$ cat config.mk
export PLATFORM = asap7
export DESIGN_NAME = spi_frame_sched
export DESIGN_NICKNAME = d
export VERILOG_FILES = /design/src/rtl/spi_pkg.sv /design/src/rtl/rr_arbiter.sv /design/src/rtl/spi_frame_sched.sv
export SDC_FILE = /design/constraint.sdc
export NUM_CORES = 1
export LEC_CHECK = 0
export BUFFER_PORTS_ARGS = -buffer_cell BUFx2_ASAP7_75t_R
export CAP_MARGIN = 5
export CORE_MARGIN = 1.2
export CORE_UTILIZATION = 46
export CORNER = WC
export DETAILED_ROUTE_END_ITERATION = 10
export MAX_ROUTING_LAYER = M5
export PLACE_DENSITY = 0.83
export SLEW_MARGIN = 5
export SYNTH_ARGS = -nofsm -noshare
export SYNTH_HDL_FRONTEND = slang
export SYNTH_SLANG_ARGS = --single-unit
$ cat constraint.sdc
# times in ps, capacitances in fF
create_clock -name clk -period 550 [get_ports clk]
set_input_delay 110 -clock clk [delete_from_list [all_inputs] [get_ports clk]]
set_output_delay 110 -clock clk [all_outputs]
set_load 2 [all_outputs]
$ cat src/rtl/spi_pkg.sv
// Shared widths and FSM encoding for the SPI frame scheduler.
package spi_pkg;
  localparam int FRAME_W  = 16;
  localparam int HDR_W    = 4;
  localparam int SAMPLE_W = 12;

  typedef enum logic [1:0] {
    ST_IDLE  = 2'd0,
    ST_SETUP = 2'd1,
    ST_SHIFT = 2'd2,
    ST_GAP   = 2'd3
  } state_t;
endpackage

$ cat src/rtl/rr_arbiter.sv
// Combinational round-robin pick: first set request at or above i_ptr, wrapping.
module rr_arbiter
  import spi_pkg::*;
#(
  parameter int N_REQ = 4
) (
  input  logic [N_REQ-1:0] i_req,
  input  logic [HDR_W-1:0] i_ptr,
  output logic [N_REQ-1:0] o_grant,
  output logic [HDR_W-1:0] o_idx,
  output logic             o_valid
);

  // Each requester's distance from the pointer; the smallest distance wins.
  always_comb begin
    int w_best;
    int w_dist;
    w_best  = N_REQ;
    w_dist  = 0;
    o_idx   = '0;
    o_valid = 1'b0;
    for (int i = 0; i < N_REQ; i++) begin
      w_dist = (i >= int'(i_ptr)) ? (i - int'(i_ptr)) : (i + N_REQ - int'(i_ptr));
      if (i_req[i] && (w_dist < w_best)) begin
        w_best  = w_dist;
        o_idx   = HDR_W'(i);
        o_valid = 1'b1;
      end
    end
    o_grant = '0;
    for (int i = 0; i < N_REQ; i++) begin
      o_grant[i] = o_valid && (o_idx == HDR_W'(i));
    end
  end

endmodule

$ cat src/rtl/spi_frame_sched.sv
// Round-robin SPI frame sequencer: latches {channel, sample} from the winner and shifts it out MSB first.
module spi_frame_sched
  import spi_pkg::*;
#(
  parameter int N_REQ = 4,
  parameter int DIV   = 4,
  parameter int GAP   = 2
) (
  input  logic                      clk,
  input  logic                      rst_a,
  input  logic                      ena,
  input  logic [N_REQ-1:0]          req,
  input  logic [N_REQ*SAMPLE_W-1:0] data,
  output logic [N_REQ-1:0]          ack,
  output logic                      cs_n,
  output logic                      sclk_n,
  output logic                      mosi,
  output logic                      busy,
  output logic [HDR_W-1:0]          cur_ch,
  output state_t                    dbg_state
);

  localparam int DIV_W = (DIV > 1) ? $clog2(DIV) : 1;
  localparam int GAP_W = (GAP > 1) ? $clog2(GAP) : 1;
  localparam logic [DIV_W-1:0] DIV_LAST = DIV_W'(DIV - 1);
  localparam logic [GAP_W-1:0] GAP_LAST = GAP_W'(GAP - 1);
  localparam logic [HDR_W-1:0] PTR_LAST = HDR_W'(N_REQ - 1);
  localparam logic [3:0]       BIT_MSB  = 4'(FRAME_W - 1);

  state_t               r_state;
  logic [HDR_W-1:0]     r_ptr;
  logic [FRAME_W-1:0]   r_frame;
  logic [DIV_W-1:0]     r_div;
  logic [GAP_W-1:0]     r_gap;
  logic [3:0]           r_bit;
  logic [N_REQ-1:0]     r_ack;
  logic                 r_cs_n;
  logic                 r_sclk_n;
  logic                 r_mosi;
  logic                 r_busy;
  logic [HDR_W-1:0]     r_cur_ch;

  logic [N_REQ-1:0]     w_grant;
  logic [HDR_W-1:0]     w_idx;
  logic                 w_valid;
  logic [SAMPLE_W-1:0]  w_sample;

  rr_arbiter #(.N_REQ(N_REQ)) u_arb (
    .i_req   (req),
    .i_ptr   (r_ptr),
    .o_grant (w_grant),
    .o_idx   (w_idx),
    .o_valid (w_valid)
  );

  always_comb begin
    w_sample = '0;
    for (int i = 0; i < N_REQ; i++) begin
      if (w_grant[i]) w_sample = data[i*SAMPLE_W +: SAMPLE_W];
    end
  end

  // Handshake: req[i] is a level request that must hold with its data until
  // ack[i]; ack is a one-enabled-cycle pulse marking the cycle data was taken.
  always_ff @(posedge clk) begin
    if (rst_a) begin
      r_state  <= ST_IDLE;
      r_ptr    <= '0;
      r_frame  <= '0;
      r_div    <= '0;
      r_gap    <= '0;
      r_bit    <= '0;
      r_ack    <= '0;
      r_cs_n   <= 1'b1;
      r_sclk_n <= 1'b1;
      r_mosi   <= 1'b0;
      r_busy   <= 1'b0;
      r_cur_ch <= '0;
    end else if (ena) begin
      r_ack <= '0;
      case (r_state)
        ST_IDLE: begin
          if (w_valid) begin
            r_frame  <= {w_idx, w_sample};
            r_ack    <= w_grant;
            r_cs_n   <= 1'b0;
            r_mosi   <= w_idx[HDR_W-1];
            r_cur_ch <= w_idx;
            r_busy   <= 1'b1;
            r_ptr    <= (w_idx == PTR_LAST) ? '0 : w_idx + 1'b1;
            r_div    <= '0;
            r_state  <= ST_SETUP;
          end
        end
        ST_SETUP: begin
          if (r_div == DIV_LAST) begin
            r_div    <= '0;
            r_sclk_n <= 1'b0;
            r_bit    <= BIT_MSB;
            r_state  <= ST_SHIFT;
          end else begin
            r_div <= r_div + 1'b1;
          end
        end
        ST_SHIFT: begin
          // r_sclk_n doubles as the half-bit phase: low = first half of the bit.
          if (r_div == DIV_LAST) begin
            r_div <= '0;
            if (!r_sclk_n) begin
              r_sclk_n <= 1'b1;
              if (r_bit != 4'd0) r_mosi <= r_frame[r_bit - 4'd1];
            end else if (r_bit == 4'd0) begin
              r_cs_n  <= 1'b1;
              r_mosi  <= 1'b0;
              r_gap   <= '0;
              r_state <= ST_GAP;
            end else begin
              r_sclk_n <= 1'b0;
              r_bit    <= r_bit - 4'd1;
            end
          end else begin
            r_div <= r_div + 1'b1;
          end
        end
        ST_GAP: begin
          if (r_gap == GAP_LAST) begin
            r_busy  <= 1'b0;
            r_state <= ST_IDLE;
          end else begin
            r_gap <= r_gap + 1'b1;
          end
        end
        default: r_state <= ST_IDLE;
      endcase
    end
  end

  assign ack       = r_ack;
  assign cs_n      = r_cs_n;
  assign sclk_n    = r_sclk_n;
  assign mosi      = r_mosi;
  assign busy      = r_busy;
  assign cur_ch    = r_cur_ch;
  assign dbg_state = r_state;

endmodule

==> results.ini, run 1 <==
[synthesis]
synth_top_area_frac = 0.297
ys_top_cells_by_area = DFFHQNx1 (30%), AO21x1 (8.4%), OA211x2 (7.9%), AO222x2 (6.5%), NAND2x1 (5.1%)
ys_seq_elements = 33
synthCells = 268
synth_top_area_cell = DFFHQNx1
syn_area_um2 = 32.4
syn_avg_cell_area_um2 = 0.121
ys_warn_count = 1
ys_types = 34
ys_seq_area_frac = 0.297

[clock_network]
holdBufCountCts = 0
path_clk_slew_ps = 51
clockBufferDepth = 2
cts_resized = 0
cts_setup_buffers = 0
cts-root-buf = BUFx2
cts_max_level = 2
clk_latency_ps = 76
numCtsBuffers = 5
cts_tree = done
cts.sinks = 33

[grt]
grt_overflow = 0
grt_max_degree = 28
grt_pass1_wl_um = 1090
grt_pass1_vias = 2445
grt.total_usage = 0.0938

[sta]
setup_viol = 0
slew_headroom = 0.338
grt_setup_unrepaired = no
clock.fmax_mhz = 2200
fin_crit_sh = 0.828
final_max_slew_viol_count = 0
final_critical_path_setup_slack_ps = 94.7
fin_skew_ps = 6.73
fin_tns_setup_ps = 0
period_needed_ps = 455
tightest_slew_ps = 212
hold_viol = 0

[setup_path]
cp_slowest_cell = DFFHQNx1
startpoint_type = register
crit_top_cell = AND4x1
cp_max_fo = 13
timing.setup.critical_path_class = reg2reg
crit_family = simple AND/OR/NAND/NOR gates
reg2reg_from = r_bit[1]$_SDFFE_PP0P_
end_kind = register
crit_required_ps = 609
crit_arrival_ps = 514
path_cells = AND4x1 > OR4x1 > AO21x1 > NOR3x1 > AND4x1 > AOI211x1
startpoint = r_bit[1]$_SDFFE_PP0P_
cp.buffers_inverters = 0
slowest_delay_ps = 145

[layout]
layout_commonest_cell = BUFx2
final_cell_mix = BUFx2 (77), DFFHQNx1 (33), AO21x1 (31), INVx1 (24), OA211x2 (22)
layout.nets = 365
antennaDiodeCount = 0
layoutNonFillerInstCount = 371
final_layout_size_suffix_gt1_frac = 0.463
fin_util = 0.546
syn_to_final_growth_pct = 13.4

[placed_design]
dp_hpwl_um = 534
port_buffers = 66
dp_cells = 363
detailedPlace.worstSlack_ps = 92.9
gp_congestion = 0.633

[route]
viasPerCell = 6.95
first_iter_violations = 62
ant_nets = 0
drcViolationCount = 0
wirelength_um = 677
wire_per_inst_um = 1.82
dr.pass1.iters = 4
via_count = 2579

[pwr]
p_leak_uw = 0.438
p_comb_frac = 0.293
clkPwrFrac = 0.261
seq_power_share = 0.445
p_sw_frac = 0.283
vdd_drop_max_uv = 1040
p_switching_uw = 42.6
power.density_nw_per_um2 = 4090
p_total_uw = 151
p_int_uw = 108

[die]
row_count = 30
pin_count = 69
start_util = 0.482
dieWidth_um = 10.8
core_area_um2 = 67.4
fp.dieArea_um2 = 117
die_y_um = 10.8

[worst_hold_path]
min_from = rst_a
hp-class = in2reg

[run]
maxCapViolCount = 0

[run_status]
status = finished, final reports clean

## logic make-up (layout without fill, tap and decap cells)
group,Yosys count,in the layout,share of synthesized area
AOI/OAI and AO/OA,95,95,0.341
other,1,2,0.00135
DFF,33,33,0.297
and+or+nand+nor,74,74,0.209
buffers and inverters,64,106,0.147
xor gates and xnor gates,1,1,0.00494
## cell type report
class,count,area [µm²]
repair buffers,72,5.32
inverters,26,1.18
flip-flops and latches,33,9.62
clock buffers,8,0.846
fillers,355,30.6
well taps,60,1.75
tie cells,2,0.0875
multi-input cells,170,18.0
## state kept, by name, indices dropped and copies added (netlist names), 2 cells and up
register   cells
r_bit          4
r_frame       14
ack            4
r_ptr          2
dbg_state      2
r_div          2
## power groups by stage
stage               Sequential (µW)  Combinational [µW]  Clock (µW)
CTS                            67.1                44.2        39.5
finish                         67.1                44.2        39.4
global route                   67.5                46.5        41.4
global placement               69.4                43.8           0
detailed placement             69.5                44.1           0
floorplan                      68.5                42.3           0
## metrics by stage
step | hold slack (ps) | instance area (µm²)
after floorplan | 90.0 | 32.5
after global placement | 94.0 | 36.0
after detailed placement | 94.0 | 36.0
after CTS | 74.6 | 36.8
after global routing | 72.5 | 36.8
final | 76.0 | 36.8
## synthesized netlist by cell type (all sizes together)
library cell / n
AO32: 1
AND5: 2
OR5: 1
OR4: 5
OA21: 12
XNOR2: 1
AO21: 31
OR3: 8
NOR2: 10
AOI22: 1
INV: 26
NOR3: 1
AOI211: 3
AND4: 3
AND3: 11
AOI221: 1
AO222: 12
DFFHQN: 33
TIELO: 1
OR2: 3
BUF: 38
AND2: 11
AOI21: 3
NAND2: 19
OAI22: 1
AO22: 3
OAI21: 5
OA211: 22
## metal layers
layer,vias to the layer above,GRT usage,routed length (µm)
M5,0,0.0356,71
M6,0,-,0
M3,175,0.130,294
M4,57,0.0230,54
M7,-,-,0
M1,1030,-,-
M2,1317,0.166,256
## path summary, 6_finish.rpt
| path | to | slack, ps | depth (start not counted) |
|---|---|---|---|
| worst min register to register | r_div[1]$_SDFFE_PP0P_ | 95 | 1 |
| worst max-delay path | r_bit[2]$_SDFFE_PP0P_ | 95 | 6 |
| worst min-delay path | dbg_state[0]$_SDFFE_PP0P_ | 76 | 2 |
| worst max register to register | r_bit[2]$_SDFFE_PP0P_ | 95 | 6 |
## worst reg2reg max path, stage by stage, from the launching register on
cell,delay [ps]
DFFHQNx1,145
AND4x1,85
OR4x1,37
AO21x1,54
NOR3x1,55
AND4x1,42
AOI211x1,22
Power figures use the tool's default switching activity.
==> inputs of run 2 (changes only) <==
Clock period 550 ps to 470 ps, I/O delays scaled along.
==> results.ini, run 2 (same netlist as run 1, synthesis figures left out) <==
[setup_path]
crit_arrival_ps = 513
endpoint = r_frame[6]$_SDFFE_PP0P_
cp_slowest_cell = DFFHQNx1
reg2reg_from = r_ptr[1]$_SDFFE_PP0P_
timing.setup.critical_path_class = reg2reg
r2r_cells = 6
cp_max_fo = 15
r2r-end = r_frame[6]$_SDFFE_PP0P_
path_cells = INVx3 > AO21x1 > OA211x2 > AO222x2 > AO21x1 > OA211x2
slowest_delay_ps = 126
startpoint = r_ptr[1]$_SDFFE_PP0P_
startpoint_type = register
r2r_setup_slack_ps = 34
end_kind = register
crit_required_ps = 548

[layout]
antennaDiodeCount = 0
final_layout_size_suffix_gt1_frac = 0.472
layout.nets = 370
multi_input_area_um2 = 18.0
largest_reg_flops = 14
layout_commonest_cell = BUFx2
area.sequential_um2 = 9.62
syn_to_final_growth_pct = 14.3
largest-register = r_frame
fillers = 375
final_cell_mix = BUFx2 (80), DFFHQNx1 (33), AO21x1 (31), INVx1 (24), OA211x2 (22)

[placed_design]
dp_hpwl_um = 545
gp_congestion = 0.648
detailedPlace.worstSlack_ps = 27.7
port_buffers = 66

[sta]
fin_tns_setup_ps = 0
clock.fmax_mhz = 2290
slew_headroom = 0.653
hold_viol = 0
fin_skew_ps = 8.42
whs_ps = 59.6
grt_setup_unrepaired = no
final_max_slew_viol_count = 0
final_critical_path_setup_slack_ps = 34.1
tightest_slew_ps = 111
setup_viol = 0
fin_crit_sh = 0.927
period_needed_ps = 436

[grt]
grt_overflow = 0
grt_pass1_vias = 2348
grt.total_usage = 0.0928
grt_max_degree = 23
grt_pass1_wl_um = 1060

[die]
start_util = 0.482
die_y_um = 10.8
pin_count = 69
core_area_um2 = 67.4
dieWidth_um = 10.8
fp.dieArea_um2 = 117
row_count = 30

[route]
wirelength_um = 684
drcViolationCount = 0
via_count = 2562
first_iter_violations = 37
wire_per_inst_um = 1.82
ant_nets = 0
viasPerCell = 6.81
dr.pass1.iters = 4

[clock_network]
cts_setup_buffers = 0
numCtsBuffers = 5
cts.sinks = 33
cts_max_level = 2
cts_resized = 0
cts-root-buf = BUFx2
holdBufCountCts = 0
clk_latency_ps = 78
cts_tree = done
path_clk_slew_ps = 53
clockBufferDepth = 2

[pwr]
p_leak_uw = 0.442
power.density_nw_per_um2 = 4710
vdd_drop_max_uv = 1430

[run_status]
status = finished, final reports clean

[worst_hold_path]
hold_depth = 2
hp-class = in2reg

[run]
maxCapViolCount = 0

-- run 2: cell types whose count changed in the layout (fill, tap and decap cells not counted), sizes merged --
| cell | previous run | this run |
|---|---|---|
| BUF | 80 | 85 |
-- run 2: worst max-delay path: cells and delay by family, from the launching register on --
kind / cells / cell delay (ps)
compound gates: 5 / 281
flops: 1 / 126
buf+inv: 1 / 29
-- run 2: layer usage --
layer	vias to the layer above	routed length (µm)	track usage
M1	1040	-	-
M2	1311	243	0.149
M6	0	0	-
M5	0	72	0.0393
M4	55	55	0.0262
M7	-	0	-
M3	156	311	0.135
-- run 2: worst min-delay path by stage --
stage | startpoint | to | slack (ps)
final | rst_a | r_bit[2]$_SDFFE_PP0P_ | 60
after global routing | rst_a | dbg_state[0]$_SDFFE_PP0P_ | 57
after CTS | rst_a | dbg_state[0]$_SDFFE_PP0P_ | 59
after detailed placement | r_div[1]$_SDFFE_PP0P_ | r_div[1]$_SDFFE_PP0P_ | 92
after global placement | r_div[1]$_SDFFE_PP0P_ | r_div[1]$_SDFFE_PP0P_ | 93
after floorplan | r_div[1]$_SDFFE_PP0P_ | r_div[1]$_SDFFE_PP0P_ | 90
-- run 2: through the flow --
stage	total power (µW)	utilization	area [µm²]	std cells
finish	175	0.550	37.1	376
CTS	175	0.550	37.1	376
global route	179	0.550	37.1	376
detailed placement	133	0.539	36.3	368
floorplan	130	-	32.5	269
global placement	133	0.539	36.3	368
-- run 2: power by group --
group,internal (µW),switching (µW)
Sequential,73.5,5.16
Combinational,28.7,23.0
Clock,21.5,22.2
-- run 2: cell type report --
type,count,area share
clock buffers,8,0.0216
well taps,60,0.0472
multi-input cells,170,0.485
tie cells,2,0.00236
inverters,26,0.0319
flip-flops and latches,33,0.260
repair buffers,77,0.152
==> inputs of run 3 (changes only) <==
Settings changed: BUFFER_PORTS_ARGS -buffer_cell BUFx2_ASAP7_75t_R to not set, DONT_BUFFER_PORTS set to 1, PLACE_DENSITY 0.83 to 0.74.
==> results.ini, run 3 (same netlist as run 1, synthesis figures left out) <==
[sta]
grt_setup_unrepaired = no
tightest_slew_ps = 119
clock.fmax_mhz = 2240
hold_viol = 0
fin_skew_ps = 9.24
fin_tns_setup_ps = 0
period_needed_ps = 445
final_max_slew_viol_count = 0
fin_crit_sh = 0.948
slew_headroom = 0.627
setup_viol = 0

[grt]
grt_pass1_vias = 2234
grt.total_usage = 0.0909
use_m3 = 0.135
grt_util_m4 = 0.0340
grt_overflow = 0
m2_usage = 0.148
grt_pass1_wl_um = 1050
busiest_layer = M2
grt_max_degree = 24

[die]
fp.dieArea_um2 = 117
pin_count = 69
start_util = 0.482
die_y_um = 10.8
dieWidth_um = 10.8
core_area_um2 = 67.4
row_count = 30

[pwr]
p_leak_uw = 0.397
p_int_uw = 155
seq_power_share = 0.381
p_comb_frac = 0.213
p_switching_uw = 50.4
power.density_nw_per_um2 = 6180
clkPwrFrac = 0.406
vdd_drop_max_uv = 2300
p_sw_frac = 0.245

[clock_network]
path_clk_slew_ps = 59
numCtsBuffers = 5
cts-root-buf = BUFx2
cts_setup_buffers = 0
cts.sinks = 33
clockBufferDepth = 2
cts_max_level = 2
clk_latency_ps = 81
cts_tree = done
cts_resized = 0

[placed_design]
port_buffers = 0
dp_hpwl_um = 507
dpl_cell_area_um2 = 31.6
gp_congestion = 0.590

[layout]
final_layout_size_suffix_gt1_frac = 0.337
layout.nets = 306
area.sequential_um2 = 9.62
final_cell_mix = DFFHQNx1 (33), AO21x1 (31), INVx1 (24), OA211x2 (22), NAND2x1 (19)
layout_commonest_cell = DFFHQNx1
syn_to_final_growth_pct = 2.79
largest_reg_flops = 14
multi_input_area_um2 = 18.0
fillers = 338
final_area_um2 = 33.3
antennaDiodeCount = 0
largest-register = r_frame

[route]
drcViolationCount = 0
wirelength_um = 664
viasPerCell = 7.56
ant_nets = 0
dr.pass1.iters = 3
via_count = 2360
first_iter_violations = 78
wire_per_inst_um = 2.13

[worst_hold_path]
min_from = rst_a
hp-class = in2reg

[setup_path]
end_kind = register
crit_arrival_ps = 525
reg2reg_from = r_ptr[1]$_SDFFE_PP0P_
startpoint = r_ptr[1]$_SDFFE_PP0P_
timing.setup.critical_path_class = reg2reg
cp_max_fo = 15
crit_required_ps = 549
startpoint_type = register

[run_status]
status = finished, final reports clean

[run]
maxCapViolCount = 0

run 3: changes by cell type in the layout (fill, tap and decap cells not counted):
cell,change
BUFx6f,+1
BUFx24,+3
BUFx10,-1
BUFx2,-64
BUFx3,-1
BUFx4f,-2
run 3: critical path, cell delays in order (launching register included):
cell      delay [ps]
DFFHQNx1         129
INVx3             29
AO21x1            36
OA211x2           84
AO222x2           77
AO21x1            37
OA211x2           49
run 3: repair_timing:
action | 4_1_cts | 5_1_grt
endpoints found under the hold margin | 9 | 0
setup endpoints to repair | 0 | 0
hold buffers | 1 | 0
run 3: area by class of cell:
| cell class | instances | share of cell area |
|---|---|---|
| Clock buffer | 8 | 0.0503 |
| Inverter | 26 | 0.0354 |
| Tap cell | 60 | 0.0525 |
| Timing Repair Buffer | 13 | 0.0310 |
| Multi-Input combinational cell | 170 | 0.540 |
| Tie cell | 2 | 0.00262 |
| Sequential cell | 33 | 0.289 |
run 3: power by group through the flow:
stage          Combinational (µW)  Sequential (µW)  Clock [µW]
2_1_floorplan                49.4             80.2           0
3_3_place_gp                 42.8             81.2           0
3_5_place_dp                 43.2             81.2           0
4_1_cts                      43.9             78.4        84.0
5_1_grt                      46.4             78.9        85.7
6_report                     43.9             78.5        83.7
run 3: path summary, 6_finish.rpt:
check | endpoint | slack [ps] | cells after the start
setup / recovery | r_frame[11]$_SDFFE_PP0P_ | 25 | 6
hold / removal | mosi$_SDFFE_PP0P_ | 17 | 2
setup reg to reg | r_frame[11]$_SDFFE_PP0P_ | 25 | 6
hold reg to reg | r_div[1]$_SDFFE_PP0P_ | 93 | 1
run 3: per-stage QoR:
| stage | setup slack, ps | util | total power [µW] | hold WS (ps) | std cells |
|---|---|---|---|---|---|
| floorplan | 25.3 | - | 130 | 90.0 | 269 |
| global route | 13.4 | 0.495 | 211 | 15.3 | 312 |
| detailed placement | 37.7 | 0.469 | 124 | 87.5 | 303 |
| CTS | 28.1 | 0.495 | 206 | 16.7 | 312 |
| finish | 24.5 | 0.495 | 206 | 17.3 | 312 |
| global placement | 40.5 | 0.469 | 124 | 87.7 | 303 |
run 3: routing by layer:
layer  wire length (µm)  share of wire  vias up
M5                   58          0.087        0
M1                    -              -      912
M3                  295           0.44      162
M2                  244           0.37     1229
M7                    0              0        -
M4                   65          0.098       57
M6                    0              0        0
